[src/rtl/vga_capture_pkg.sv]
// Shared types and constants for the VGA strip-capture peripheral.
package vga_capture_pkg;

   typedef enum logic [2:0] {
      StIdle     = 3'd0,
      StArmed    = 3'd1,
      StWaitLine = 3'd2,
      StWaitX    = 3'd3,
      StSample   = 3'd4,
      StDone     = 3'd5
   } cap_state_e;

   localparam logic [5:0] AddrCtrl       = 6'h00;
   localparam logic [5:0] AddrStatus     = 6'h04;
   localparam logic [5:0] AddrTargetY    = 6'h08;
   localparam logic [5:0] AddrTargetX    = 6'h0C;
   localparam logic [5:0] AddrStep       = 6'h10;
   localparam logic [5:0] AddrLineClocks = 6'h14;
   localparam logic [5:0] AddrFrameLines = 6'h18;
   localparam logic [5:0] AddrCapture    = 6'h20;

   localparam logic [9:0]  LineCntMax    = 10'h3FF;
   localparam logic [10:0] XCntMax       = 11'h7FF;
   localparam logic [11:0] LineClkMax    = 12'hFFF;
   localparam logic [10:0] FrameLinesMax = 11'h7FF;

endpackage

[src/rtl/vga_sync_edge.sv]
// Polarity-corrects one sync input, registers it and emits leading/trailing edge pulses.
module vga_sync_edge (
   input  logic clk_i,
   input  logic rst_ni,
   input  logic sync_i,
   input  logic active_low_i,
   output logic lead_o,
   output logic trail_o
);

   logic sync_q, sync_prev_q;

   always_ff @(posedge clk_i or negedge rst_ni) begin
      if (!rst_ni) begin
         sync_q      <= 1'b0;
         sync_prev_q <= 1'b0;
      end else begin
         sync_q      <= sync_i ^ active_low_i;
         sync_prev_q <= sync_q;
      end
   end

   // Edges come from two registered samples so they appear one cycle after the input moves.
   assign lead_o  = sync_q & ~sync_prev_q;
   assign trail_o = ~sync_q & sync_prev_q;

endmodule

[src/rtl/tqvp_rejunity_vga_capture.sv]
// TinyQV peripheral capturing a 1-bit pixel strip at a programmable (line, clock) position.
// LINE_CLOCKS / FRAME_LINES counters are built only when VGA_CAPTURE_MEASURE_EN is defined.
module tqvp_rejunity_vga_capture
   import vga_capture_pkg::*;
#(
   parameter int unsigned CAPTURE_BITS = 64
) (
   input  logic        clk,
   input  logic        rst_n,
   input  logic [7:0]  ui_in,
   output logic [7:0]  uo_out,
   input  logic [5:0]  address,
   input  logic [31:0] data_in,
   input  logic [1:0]  data_write_n,
   input  logic [1:0]  data_read_n,
   output logic [31:0] data_out,
   output logic        data_ready,
   output logic        user_interrupt
);

   localparam int unsigned IdxW  = $clog2(CAPTURE_BITS);
   localparam int unsigned Words = CAPTURE_BITS / 32;
   localparam logic [IdxW-1:0] LastIdx = IdxW'(CAPTURE_BITS - 1);

   cap_state_e              state_q;
   logic                    hs_low_q, vs_low_q;
   logic [2:0]              mask_q;
   logic [9:0]              target_y_q, line_cnt_q;
   logic [10:0]             target_x_q, x_cnt_q;
   logic [7:0]              step_q, step_cnt_q, step_eff;
   logic [IdxW-1:0]         bit_idx_q;
   logic [CAPTURE_BITS-1:0] capture_q;
   logic                    done_q, short_q, irq_q;
   logic                    hs_lead, hs_trail, vs_lead, vs_trail;
   logic                    wr_en, ctrl_wr, pixel;
   logic [11:0]             line_clocks;
   logic [10:0]             frame_lines;
   logic                    unused_bits;

   assign wr_en    = (data_write_n == 2'b10);
   assign ctrl_wr  = wr_en && (address == AddrCtrl);
   assign pixel    = |(ui_in[2:0] & mask_q);
   assign step_eff = (step_q == 8'd0) ? 8'd1 : step_q;

   assign uo_out         = 8'd0;
   assign data_ready     = 1'b1;
   assign user_interrupt = irq_q;
   assign unused_bits    = ^{ui_in[7], ui_in[4:3], data_in[31:11], data_read_n, vs_trail};

   vga_sync_edge u_hsync_edge (
      .clk_i       (clk),
      .rst_ni      (rst_n),
      .sync_i      (ui_in[6]),
      .active_low_i(hs_low_q),
      .lead_o      (hs_lead),
      .trail_o     (hs_trail)
   );

   vga_sync_edge u_vsync_edge (
      .clk_i       (clk),
      .rst_ni      (rst_n),
      .sync_i      (ui_in[5]),
      .active_low_i(vs_low_q),
      .lead_o      (vs_lead),
      .trail_o     (vs_trail)
   );

   always_ff @(posedge clk or negedge rst_n) begin
      if (!rst_n) begin
         hs_low_q   <= 1'b1;
         vs_low_q   <= 1'b1;
         mask_q     <= 3'b111;
         target_y_q <= '0;
         target_x_q <= '0;
         step_q     <= 8'd1;
      end else if (wr_en) begin
         case (address)
            AddrCtrl: begin
               hs_low_q <= data_in[2];
               vs_low_q <= data_in[3];
               mask_q   <= data_in[6:4];
            end
            AddrTargetY: target_y_q <= data_in[9:0];
            AddrTargetX: target_x_q <= data_in[10:0];
            AddrStep:    step_q     <= data_in[7:0];
            default: ;
         endcase
      end
   end

   always_ff @(posedge clk or negedge rst_n) begin
      if (!rst_n) begin
         state_q    <= StIdle;
         line_cnt_q <= '0;
         x_cnt_q    <= '0;
         step_cnt_q <= '0;
         bit_idx_q  <= '0;
         capture_q  <= '0;
         done_q     <= 1'b0;
         short_q    <= 1'b0;
         irq_q      <= 1'b0;
      end else if (ctrl_wr && data_in[1]) begin
         state_q <= StIdle;
         done_q  <= 1'b0;
         irq_q   <= 1'b0;
      end else if (ctrl_wr && data_in[0]) begin
         state_q   <= StArmed;
         done_q    <= 1'b0;
         short_q   <= 1'b0;
         capture_q <= '0;
         irq_q     <= 1'b0;
      end else begin
         if (ctrl_wr) irq_q <= 1'b0;
         unique case (state_q)
            StIdle: ;
            StArmed: begin
               if (vs_lead) begin
                  line_cnt_q <= '0;
                  state_q    <= StWaitLine;
               end
            end
            StWaitLine: begin
               if (hs_trail) begin
                  if (line_cnt_q == target_y_q) begin
                     x_cnt_q <= '0;
                     state_q <= StWaitX;
                  end else if (line_cnt_q != LineCntMax) begin
                     line_cnt_q <= line_cnt_q + 10'd1;
                  end
               end
            end
            StWaitX: begin
               if (hs_lead) begin
                  short_q <= 1'b1;
                  done_q  <= 1'b1;
                  irq_q   <= 1'b1;
                  state_q <= StDone;
               end else if (x_cnt_q == target_x_q) begin
                  capture_q[0] <= pixel;
                  bit_idx_q    <= IdxW'(1);
                  step_cnt_q   <= 8'd1;
                  state_q      <= StSample;
               end else if (x_cnt_q != XCntMax) begin
                  x_cnt_q <= x_cnt_q + 11'd1;
               end
            end
            StSample: begin
               // A new line arriving early truncates the strip; untaken bits stay 0.
               if (hs_lead) begin
                  short_q <= 1'b1;
                  done_q  <= 1'b1;
                  irq_q   <= 1'b1;
                  state_q <= StDone;
               end else if (step_cnt_q >= step_eff) begin
                  capture_q[bit_idx_q] <= pixel;
                  step_cnt_q           <= 8'd1;
                  if (bit_idx_q == LastIdx) begin
                     done_q  <= 1'b1;
                     irq_q   <= 1'b1;
                     state_q <= StDone;
                  end else begin
                     bit_idx_q <= bit_idx_q + 1'b1;
                  end
               end else begin
                  step_cnt_q <= step_cnt_q + 8'd1;
               end
            end
            StDone: ;
            default: state_q <= StIdle;
         endcase
      end
   end

`ifdef VGA_CAPTURE_MEASURE_EN
   logic [11:0] clk_cnt_q, line_clocks_q;
   logic [10:0] hs_cnt_q, frame_lines_q;

   always_ff @(posedge clk or negedge rst_n) begin
      if (!rst_n) begin
         clk_cnt_q     <= '0;
         line_clocks_q <= '0;
         hs_cnt_q      <= '0;
         frame_lines_q <= '0;
      end else begin
         if (hs_lead) begin
            line_clocks_q <= clk_cnt_q;
            clk_cnt_q     <= 12'd1;
         end else if (clk_cnt_q != LineClkMax) begin
            clk_cnt_q <= clk_cnt_q + 12'd1;
         end
         // A line starting on the vsync edge itself belongs to the new frame.
         if (vs_lead) begin
            frame_lines_q <= hs_cnt_q;
            hs_cnt_q      <= {10'd0, hs_lead};
         end else if (hs_lead && hs_cnt_q != FrameLinesMax) begin
            hs_cnt_q <= hs_cnt_q + 11'd1;
         end
      end
   end

   assign line_clocks = line_clocks_q;
   assign frame_lines = frame_lines_q;
`else
   assign line_clocks = '0;
   assign frame_lines = '0;
`endif

   always_comb begin
      data_out = '0;
      case (address)
         AddrStatus:     data_out = {22'd0, short_q, done_q, 5'd0, state_q};
         AddrTargetY:    data_out = {22'd0, target_y_q};
         AddrTargetX:    data_out = {21'd0, target_x_q};
         AddrStep:       data_out = {24'd0, step_q};
         AddrLineClocks: data_out = {20'd0, line_clocks};
         AddrFrameLines: data_out = {21'd0, frame_lines};
         default: ;
      endcase
      for (int w = 0; w < int'(Words); w++) begin
         if (address == AddrCapture + 6'(4 * w)) data_out = capture_q[32*w +: 32];
      end
   end

endmodule

[config.mk]
export PLATFORM = ihp-sg13g2
export DESIGN_NAME = tqvp_rejunity_vga_capture
export DESIGN_NICKNAME = d
export VERILOG_FILES = /design/src/rtl/vga_capture_pkg.sv /design/src/rtl/vga_sync_edge.sv /design/src/rtl/tqvp_rejunity_vga_capture.sv
export SDC_FILE = /design/constraint.sdc
export NUM_CORES = 1
export LEC_CHECK = 0
export BUFFER_PORTS_ARGS = -buffer_cell sg13g2_buf_2
export CORE_MARGIN = 20
export CORE_UTILIZATION = 64
export DETAILED_ROUTE_END_ITERATION = 12
export GPL_ROUTABILITY_DRIVEN = 0
export PLACE_DENSITY = 0.85
export SETUP_SLACK_MARGIN = 0.5
export SYNTH_ARGS = -nofsm -noshare
export SYNTH_HDL_FRONTEND = slang
export SYNTH_SLANG_ARGS = --single-unit
[constraint.sdc]
create_clock -name clk -period 3.7 [get_ports clk]
set_clock_uncertainty 0.05 [all_clocks]
set_input_delay 0.37 -clock clk [delete_from_list [all_inputs] [get_ports clk]]
set_output_delay 0.37 -clock clk [all_outputs]
set_load 0.01 [all_outputs]
==> flow_metrics.py, run 1 <==
metrics = {
    "cells_and_area": {
        "drive_gt1_share_pct": 11.9,
        "areaGrowthSynthToFinish_pct": 12.6,
        "diodes": 0,
        "final_area_um2": 16800,
        "fin_nets": 1135,
    },
    "min_path": {
        "min_to": "u_hsync_edge.sync_q$_DFF_PN0_",
        "min_path_type": "in2reg",
        "hp-start": "ui_in[6]",
        "min_path_cells": 2,
    },
    "critical_path": {
        "crit_required_ns": 3.86,
        "cp_max_fo": 8,
        "rr_worst_depth": 11,
        "start_kind": "flip-flop",
        "reg2reg_slack_ns": 1.23,
        "worstSetupPathType": "reg2reg",
        "cp.arrival_ns": 2.62,
        "rr_endpoint": "capture_q[13]$_DFFE_PN0P_",
        "r2r_start": "step_q[3]$_DFFE_PN0P_",
        "end_kind": "flip-flop",
    },
    "detailed_routing": {
        "vias": 7598,
        "drt_first_pass_iters": 5,
        "drc": 0,
        "viasPerCell": 6.93,
        "wl_per_cell_um": 29.4,
        "metal3_wirelength_mm": 14.5,
        "drt_iter0_drc": 550,
        "ant_nets": 0,
        "wirelength_mm": 32.2,
        "route.metal4.wl_mm": 2.04,
        "wl_metal2_mm": 15.5,
    },
    "timing": {
        "relSlewSlack_pct": 79.8,
        "fin_ws_ns": 1.23,
        "slew_viol_final": 0,
        "fanout_violations": 1,
        "final-hold-violation-count": 0,
        "period_share_pct": 66.7,
        "min_period_ns": 2.47,
        "setup_violations": 0,
        "rsz0062_at_grt": "false",
        "tns_ns": 0,
        "tightest_slew_ns": 0.506,
        "hold_ws_ns": 0.0916,
        "fmaxAchievable_ghz": 0.405,
    },
    "synthesis": {
        "ys_seq_elements": 143,
        "synth_commonest_cells": "o21ai_1 (169), dfrbpq_1 (143), nor2_1 (91)",
        "ys_seq_area_share_pct": 46.9,
        "yosys_warnings": 1,
        "synth_area_per_cell_um2": 15.2,
        "synthFlopType": "dfrbpq_1",
        "syn_inst": 980,
        "synth_top_area_share_pct": 46.9,
        "synth_cell_types": 41,
        "synthTopCellsByArea": "dfrbpq_1 (47%), o21ai_1 (10%), nor2_1 (4.4%), mux2_1 (4.1%), nand2_1 (3.8%)",
        "netlist_area_um2": 14900,
        "yosys.area.top_type": "dfrbpq_1",
        "yosysMostFrequentCell": "o21ai_1",
    },
    "floorplan": {
        "die_w_um": 193,
        "dieHeight_um": 193,
        "core_um2": 22400,
        "tap_cells": 0,
        "dieArea_um2": 37100,
        "placementRows": 39,
        "initial_utilization_pct": 66.6,
        "io_pins": 94,
    },
    "power_and_ir_drop": {
        "ir_drop_mv": 5.52,
        "power_density_nw_per_um2": 301,
        "p_int_mw": 3.85,
        "power_frac_clock_pct": 36.8,
        "p_seq_share_pct": 48.3,
        "combPwrFrac_pct": 14.9,
        "p_leak_nw": 475,
        "power.share.switching_pct": 23.8,
        "switchingPower_mw": 1.20,
    },
    "grt": {
        "grt_pass1_vias": 7430,
        "grt_antenna_before_repair": 0,
        "track_usage_pct": 11.6,
        "grt_pass1_wl_mm": 49.9,
        "grt_overflow_total": 0,
        "grt_max_degree": 17,
    },
    "clock_network": {
        "clockBufferDepth": 3,
        "cts_sinks": 143,
        "cts_root_buffer": "buf_8",
        "h-tree-depth": 5,
        "cts_buffers": 49,
        "cts_setup_buffers": 0,
        "ctsResizeCount": 0,
        "postCtsHoldBufs": 0,
        "insertion_delay_ns": 0.37,
        "cts_tree": "done",
        "cts.clk_slew.worst_paths_ns": 0.02,
    },
    "placement": {
        "dpl.hpwl_mm": 23.2,
        "placed_area_um2": 15200,
        "io_buffer_count": 58,
        "place_ws_ns": 1.18,
    },
    "status": {
        "status": "finished with violations",
        "violations": "fanout limit",
    },
    "flow_run": {
        "drv_cap": 0,
    },
}
## layer usage
| layer | GRT usage [%] | up-vias | share of wire (%) |
|---|---|---|---|
| Metal4 | 0.655 | 22 | 6.3 |
| Metal5 | 0.229 | - | 0.76 |
| Metal1 | - | 3697 | - |
| Metal3 | 18.8 | 371 | 45 |
| Metal2 | 27.9 | 3508 | 48 |
## state kept, by name, indices dropped and copies added (netlist names), 3 cells and up
name / count
bit_idx_q: 6
capture_q: 64
line_cnt_q: 10
mask_q: 3
state_q: 3
step_cnt_q: 8
step_q: 8
target_x_q: 11
target_y_q: 10
x_cnt_q: 11
## metrics by stage
stage          power [mW]  std cells  util (%)
2_1_floorplan        2.98        987         -
3_3_place_gp         3.13       1032      67.9
3_5_place_dp         3.16       1032      67.9
4_1_cts              5.02       1096      74.9
5_1_grt              5.20       1096      74.9
6_report             5.05       1096      74.9
## worst max path at each step
stage / start / slack, ns / to
after floorplan: address[2] / 2.08 / bit_idx_q[0]$_DFFE_PN0P_
after global routing: step_q[3]$_DFFE_PN0P_ / 1.09 / capture_q[60]$_DFFE_PN0P_
after CTS: step_q[3]$_DFFE_PN0P_ / 1.28 / capture_q[13]$_DFFE_PN0P_
after global placement: address[2] / 1.23 / capture_q[61]$_DFFE_PN0P_
after detailed placement: address[2] / 1.18 / capture_q[29]$_DFFE_PN0P_
final: step_q[3]$_DFFE_PN0P_ / 1.23 / capture_q[13]$_DFFE_PN0P_
## kinds of logic after synthesis
kind of cell | count (synthesis) | share of synthesized area [%]
xor gates and xnor gates | 23 | 2.24
and+or+nand+nor | 326 | 18.9
other | 2 | 0.0972
muxes | 34 | 4.13
DFF | 143 | 46.9
AOI/OAI and AO/OA | 303 | 19.9
buffers and inverters | 149 | 7.88
## worst max-delay path: stages, from the launching register on
cell and delay [ns]:
dfrbpq_1 0.28, nor2b_2 0.16, o21ai_1 0.08, a221oi_1 0.19, nor3_1 0.11, or4_1 0.29, a21oi_1 0.35, buf_1 0.25
buf_1 0.16, buf_1 0.20, o21ai_1 0.12, o21ai_1 0.07
## cell type report
type                    instances  area, um2
flip-flops and latches        143       7010
inverters                      56        308
tie cells                       9       65.3
clock inverters                15       81.6
multi-input cells             686       6740
fillers                       938       5620
repair buffers                138       1110
clock buffers                  49       1500
## power by group through the flow
stage | logic [mW] | registers, mW | clock network [mW]
after floorplan | 0.599 | 2.38 | 0
after global placement | 0.689 | 2.44 | 0
after detailed placement | 0.708 | 2.45 | 0
after CTS | 0.725 | 2.44 | 1.86
after global routing | 0.808 | 2.45 | 1.94
final | 0.751 | 2.44 | 1.86
## cell usage in the layout, fill, tap and decap left out, types with 20 or more instances in the layout
cell / count
a21o_1: 20
nor3_1: 28
a21oi_1: 56
inv_1: 69
nand2_1: 79
nor2_1: 91
buf_2: 58
a22oi_1: 46
o21ai_1: 169
nand3_1: 33
mux2_1: 34
dfrbpq_1: 143
buf_1: 80
buf_8: 33
No activity file was read; power rests on OpenSTA's default activity.
==> run 2, diff against run 1 <==
--- a/config.mk
+++ b/config.mk
@@ -7,10 +7,10 @@
 export LEC_CHECK = 0
 export BUFFER_PORTS_ARGS = -buffer_cell sg13g2_buf_2
 export CORE_MARGIN = 20
-export CORE_UTILIZATION = 64
+export CORE_UTILIZATION = 54
 export DETAILED_ROUTE_END_ITERATION = 12
 export GPL_ROUTABILITY_DRIVEN = 0
-export PLACE_DENSITY = 0.85
+export PLACE_DENSITY = 0.76
 export SETUP_SLACK_MARGIN = 0.5
 export SYNTH_ARGS = -nofsm -noshare
 export SYNTH_HDL_FRONTEND = slang
==> constraint.sdc (replaced) <==
create_clock -name clk -period 2 [get_ports clk]
set_clock_uncertainty 0.05 [all_clocks]
set_input_delay 0.2 -clock clk [delete_from_list [all_inputs] [get_ports clk]]
set_output_delay 0.2 -clock clk [all_outputs]
set_load 0.01 [all_outputs]
==> flow_metrics.py, run 2 (synthesized netlist as in run 1, its figures left out) <==
metrics = {
    "power_and_ir_drop": {
        "p_leak_nw": 668,
        "power_density_nw_per_um2": 525,
        "ir_drop_mv": 14.0,
    },
    "detailed_routing": {
        "drc": 0,
        "vias": 8291,
        "wl_per_cell_um": 29.9,
        "drt_first_pass_iters": 5,
        "drt_iter0_drc": 748,
        "viasPerCell": 6.77,
        "ant_nets": 0,
        "wirelength_mm": 36.6,
    },
    "critical_path": {
        "cp_max_fo": 7,
        "crit_slowest_cell": "or4_1",
        "crit_required_ns": 2.17,
        "cp.arrival_ns": 1.92,
        "cp_common_cell": "o21ai_1",
        "crit_chain": "nor2b_2 -> o21ai_1 -> a221oi_1 -> buf_2 -> nor3_2 -> or4_1 -> a21oi_2 -> buf_8 -> buf_16 -> buf_16 -> o21ai_1 -> o21ai_1",
        "end_kind": "flip-flop",
        "cp_slowest_stage_delay_ns": 0.29,
        "worstSetupPathType": "reg2reg",
        "start_kind": "flip-flop",
    },
    "placement": {
        "io_buffer_count": 58,
        "placed_area_um2": 15500,
        "dpl.hpwl_mm": 24.1,
    },
    "flow_run": {
        "drv_cap": 0,
    },
    "timing": {
        "fmaxAchievable_ghz": 0.571,
        "tns_ns": 0,
        "fanout_violations": 1,
        "tightest_slew_ns": 0.475,
        "setup_violations": 0,
        "period_share_pct": 87.6,
        "min_period_ns": 1.75,
        "final-hold-violation-count": 0,
        "rsz0062_at_grt": "true",
        "relSlewSlack_pct": 81.1,
        "slew_viol_final": 0,
    },
    "clock_network": {
        "cts_root_buffer": "buf_8",
        "cts.clk_slew.worst_paths_ns": 0.03,
        "insertion_delay_ns": 0.37,
        "cts_buffers": 49,
        "h-tree-depth": 5,
        "cts_sinks": 143,
        "cts_tree": "done",
        "clockBufferDepth": 3,
    },
    "floorplan": {
        "io_pins": 94,
        "dieArea_um2": 42600,
        "die_w_um": 206,
        "core_um2": 27000,
        "tap_cells": 0,
        "placementRows": 43,
        "initial_utilization_pct": 55.3,
        "dieHeight_um": 206,
    },
    "cells_and_area": {
        "final_cell_mix": "o21ai_1 (169), buf_1 (121), dfrbpq_1 (112)",
        "final_area_um2": 19000,
        "drive_gt1_share_pct": 23.3,
        "areaGrowthSynthToFinish_pct": 27.2,
        "largest_registers": "capture_q: 64 flops, target_x_q: 11 flops, x_cnt_q: 11 flops",
        "fin_nets": 1264,
        "diodes": 0,
        "largest_reg_flops": 64,
        "top_register": "capture_q",
        "final_common_cell": "o21ai_1",
    },
    "grt": {
        "grt_antenna_before_repair": 0,
        "track_usage_pct": 11.0,
        "grt_overflow_total": 0,
        "grt_max_degree": 17,
        "grt_pass1_vias": 7685,
        "grt_pass1_wl_mm": 53.4,
    },
    "status": {
        "status": "finished with violations",
        "violations": "fanout limit",
    },
    "min_path": {
        "min_path_type": "in2reg",
    },
}
==> run 2: critical path: cells and delay by family (launching register included) <==
family,cells,cell delay (ns)
AND/OR/NAND/NOR,3,0.46
AO/OA/AOI/OAI,5,0.50
flip-flops,1,0.21
buffers and inverters,4,0.39
==> run 2: worst paths after layout <==
check | endpoint | from | slack (ns) | cells after the start
max | capture_q[39]$_DFFE_PN0P_ | step_q[3]$_DFFE_PN0P_ | 0.25 | 12
min | target_x_q[7]$_DFFE_PN0P_ | data_in[7] | 0.02 | 2
max reg2reg | capture_q[39]$_DFFE_PN0P_ | step_q[3]$_DFFE_PN0P_ | 0.25 | 12
min reg2reg | u_vsync_edge.sync_prev_q$_DFF_PN0_ | u_vsync_edge.sync_q$_DFF_PN0_ | 0.16 | 0
max in group asynchronous | capture_q[19]$_DFFE_PN0P_ | rst_n | 0.86 | 5
min in group asynchronous | x_cnt_q[7]$_DFFE_PN0P_ | rst_n | 0.38 | 2
==> run 2: stage by stage <==
step	utilization [%]	hold slack, ns	worst slack [ns]	std cells	power [mW]
2_1_floorplan	-	0.141	0.435	987	5.58
3_3_place_gp	57.3	0.146	0.0664	1053	5.85
3_5_place_dp	57.3	0.158	0.0293	1053	5.88
4_1_cts	68.3	0.00398	0.362	1184	9.64
5_1_grt	70.4	0.00448	0.190	1225	10.3
6_report	70.4	0.0239	0.249	1225	9.97
==> run 2: power breakdown <==
part | switching, mW | internal (mW)
sequential | 0.238 | 4.30
combinational | 1.13 | 0.828
clock | 1.08 | 2.39
==> run 2: final cells by class <==
type | instances | area, um2
Timing Repair Buffer | 267 | 3000
Multi-Input combinational cell | 686 | 6970
Tie cell | 9 | 65.3
Clock inverter | 15 | 81.6
Fill cell | 1142 | 8000
Sequential cell | 143 | 7060
Inverter | 56 | 312
Clock buffer | 49 | 1500
==> run 2: routing by layer <==
layer / global-route usage (%) / up-vias / wire, um
Metal1: - / 3952 / -
Metal2: 27.6 / 3870 / 18200
Metal3: 17.2 / 461 / 15300
Metal4: 0.665 / 8 / 3000
Metal5: 0 / - / 103
==> run 2: timing repair <==
action | 4_1_cts | 5_1_grt
setup buffers | 54 | 41
hold endpoints to repair | 16 | 0
pin swaps | 61 | 47
gates resized for setup | 97 | 67
hold buffers | 13 | 0
endpoints found under the setup margin | 126 | 134
==> run 3, diff against run 2 <==
--- a/config.mk
+++ b/config.mk
@@ -7,10 +7,10 @@
 export LEC_CHECK = 0
 export BUFFER_PORTS_ARGS = -buffer_cell sg13g2_buf_2
 export CORE_MARGIN = 20
-export CORE_UTILIZATION = 54
+export CORE_UTILIZATION = 64
 export DETAILED_ROUTE_END_ITERATION = 12
 export GPL_ROUTABILITY_DRIVEN = 0
-export PLACE_DENSITY = 0.76
+export PLACE_DENSITY = 0.85
 export SETUP_SLACK_MARGIN = 0.5
 export SYNTH_ARGS = -nofsm -noshare
 export SYNTH_HDL_FRONTEND = slang
==> constraint.sdc (replaced) <==
create_clock -name clk -period 2.1 [get_ports clk]
set_clock_uncertainty 0.05 [all_clocks]
set_input_delay 0.21 -clock clk [delete_from_list [all_inputs] [get_ports clk]]
set_output_delay 0.21 -clock clk [all_outputs]
set_load 0.01 [all_outputs]
==> flow_metrics.py, run 3 (synthesized netlist as in run 1, its figures left out) <==
metrics = {
    "status": {
        "status": "finished with violations",
        "violations": "fanout limit",
    },
    "critical_path": {
        "crit_required_ns": 2.27,
        "start_kind": "flip-flop",
        "cp.arrival_ns": 2.11,
        "reg2reg_slack_ns": 0.16,
        "worstSetupPathType": "reg2reg",
        "cp_max_fo": 8,
        "end_kind": "flip-flop",
        "r2r_start": "state_q[1]$_DFFE_PN0P_",
        "crit_end": "capture_q[32]$_DFFE_PN0P_",
        "rr_endpoint": "capture_q[32]$_DFFE_PN0P_",
        "crit_slowest_cell": "dfrbpq_1",
        "cp_slowest_stage_delay_ns": 0.27,
        "rr_worst_depth": 10,
        "worstSetupStartpoint": "state_q[1]$_DFFE_PN0P_",
        "crit_chain": "nor2_2 -> nand2_2 -> nor2_2 -> nand2_1 -> inv_1 -> and3_2 -> buf_1 -> nand2b_1 -> buf_2 -> o21ai_1",
        "cp_common_cell": "nor2_2",
    },
    "timing": {
        "rsz0062_at_grt": "true",
        "final-hold-violation-count": 0,
        "relSlewSlack_pct": 82.5,
        "fin_ws_ns": 0.163,
        "tns_ns": 0,
        "fanout_violations": 1,
        "min_period_ns": 1.94,
        "period_share_pct": 92.2,
        "setup_violations": 0,
        "tightest_slew_ns": 0.438,
        "fmaxAchievable_ghz": 0.516,
        "slew_viol_final": 0,
        "hold_ws_ns": 0.0485,
    },
    "detailed_routing": {
        "drt_iter0_drc": 1193,
        "wirelength_mm": 44.4,
        "vias": 9449,
        "viasPerCell": 7.79,
        "drc": 0,
        "ant_nets": 0,
        "wl_per_cell_um": 36.6,
        "drt_first_pass_iters": 5,
    },
    "grt": {
        "grt_antenna_before_repair": 0,
        "grt_pass1_wl_mm": 58.9,
        "grt_max_degree": 17,
        "grt_pass1_vias": 8170,
        "track_usage_pct": 14.0,
        "grt_overflow_total": 0,
    },
    "cells_and_area": {
        "top_register": "capture_q",
        "diodes": 0,
        "fin_nets": 1252,
        "drive_gt1_share_pct": 20.8,
        "fillers": 670,
        "final_cell_mix": "o21ai_1 (169), buf_1 (127), dfrbpq_1 (125)",
        "final_common_cell": "o21ai_1",
        "largest_reg_flops": 64,
        "finish.utilization_pct": 83.1,
        "areaGrowthSynthToFinish_pct": 24.9,
        "largest_registers": "capture_q: 64 flops, target_x_q: 11 flops, x_cnt_q: 11 flops",
    },
    "floorplan": {
        "tap_cells": 0,
        "die_w_um": 193,
        "dieHeight_um": 193,
        "initial_utilization_pct": 66.6,
        "core_um2": 22400,
        "dieArea_um2": 37100,
        "placementRows": 39,
        "io_pins": 94,
    },
    "clock_network": {
        "clockBufferDepth": 3,
        "cts.clk_slew.worst_paths_ns": 0.03,
        "cts_tree": "done",
        "h-tree-depth": 5,
        "cts_root_buffer": "buf_8",
        "cts_sinks": 143,
        "cts_buffers": 49,
        "insertion_delay_ns": 0.38,
    },
    "flow_run": {
        "drv_cap": 0,
    },
    "power_and_ir_drop": {
        "p_total_mw": 9.58,
        "p_leak_nw": 428,
        "ir_drop_mv": 8.11,
        "power_density_nw_per_um2": 514,
    },
    "min_path": {
        "min_path_type": "in2reg",
    },
    "placement": {
        "dpl.hpwl_mm": 23.9,
        "place_ws_ns": 0.191,
        "io_buffer_count": 58,
    },
}
[run 3: changes by cell type in the layout (fill, tap and decap cells not counted), moves of 4 or more]
| cell | delta |
|---|---|
| buf_1 | +6 |
| dfrbpq_1 | +13 |
| dfrbpq_2 | -13 |
| buf_16 | -4 |
| buf_2 | -10 |
[run 3: per-stage QoR]
| stage | cell area, um2 | instances |
|---|---|---|
| 4_1_cts | 17900 | 1166 |
| 2_1_floorplan | 15000 | 987 |
| 3_5_place_dp | 15500 | 1055 |
| 5_1_grt | 18700 | 1213 |
| 6_report | 18700 | 1213 |
| 3_3_place_gp | 15500 | 1055 |
[run 3: critical path, delay by kind of cell, from the launching register on]
| family | cells | cell delay, ns |
|---|---|---|
| AO/OA/AOI/OAI | 1 | 0.15 |
| buffers and inverters | 3 | 0.35 |
| flip-flops | 1 | 0.27 |
| AND/OR/NAND/NOR | 6 | 0.95 |
[run 3: area by class of cell]
| class | count | area (um2) | share of cell area, % |
|---|---|---|---|
| tie cells | 9 | 65.3 | 0.350 |
| repair buffers | 255 | 2700 | 14.5 |
| flip-flops and latches | 143 | 7040 | 37.7 |
| clock inverters | 15 | 81.6 | 0.438 |
| clock buffers | 49 | 1500 | 8.07 |
| multi-input cells | 686 | 6950 | 37.3 |
| inverters | 56 | 310 | 1.66 |
[run 3: routing by layer]
metal | vias up | global-route usage (%) | routed length [um] | share of wire [%]
Metal5 | - | 0.0667 | 792 | 1.8
Metal4 | 104 | 1.98 | 7430 | 17
Metal3 | 1081 | 20.9 | 17700 | 40
Metal2 | 4331 | 34.6 | 18600 | 42
Metal1 | 3933 | - | - | -
[run 3: timing repair]
action / 4_1_cts / 5_1_grt
hold endpoints to repair: 13 / 2
hold buffers: 11 / 1
setup endpoints to repair: 117 / 131
pin swaps: 50 / 41
gates resized for setup: 68 / 65
setup buffers: 36 / 46
[run 3: worst min path at each step]
stage / endpoint / cells after the start / startpoint
floorplan: u_vsync_edge.sync_prev_q$_DFF_PN0_ / 0 / u_vsync_edge.sync_q$_DFF_PN0_
global placement: u_vsync_edge.sync_prev_q$_DFF_PN0_ / 0 / u_vsync_edge.sync_q$_DFF_PN0_
detailed placement: u_vsync_edge.sync_prev_q$_DFF_PN0_ / 0 / u_vsync_edge.sync_q$_DFF_PN0_
CTS: target_x_q[7]$_DFFE_PN0P_ / 2 / data_in[7]
global route: state_q[0]$_DFFE_PN0P_ / 2 / data_in[1]
finish: state_q[0]$_DFFE_PN0P_ / 2 / data_in[1]
[run 3: where the power goes]
part / switching (mW) / internal [mW]
Sequential: 0.264 / 4.09
Clock: 1.07 / 2.28
Combinational: 1.18 / 0.696
Total: 2.52 / 7.06
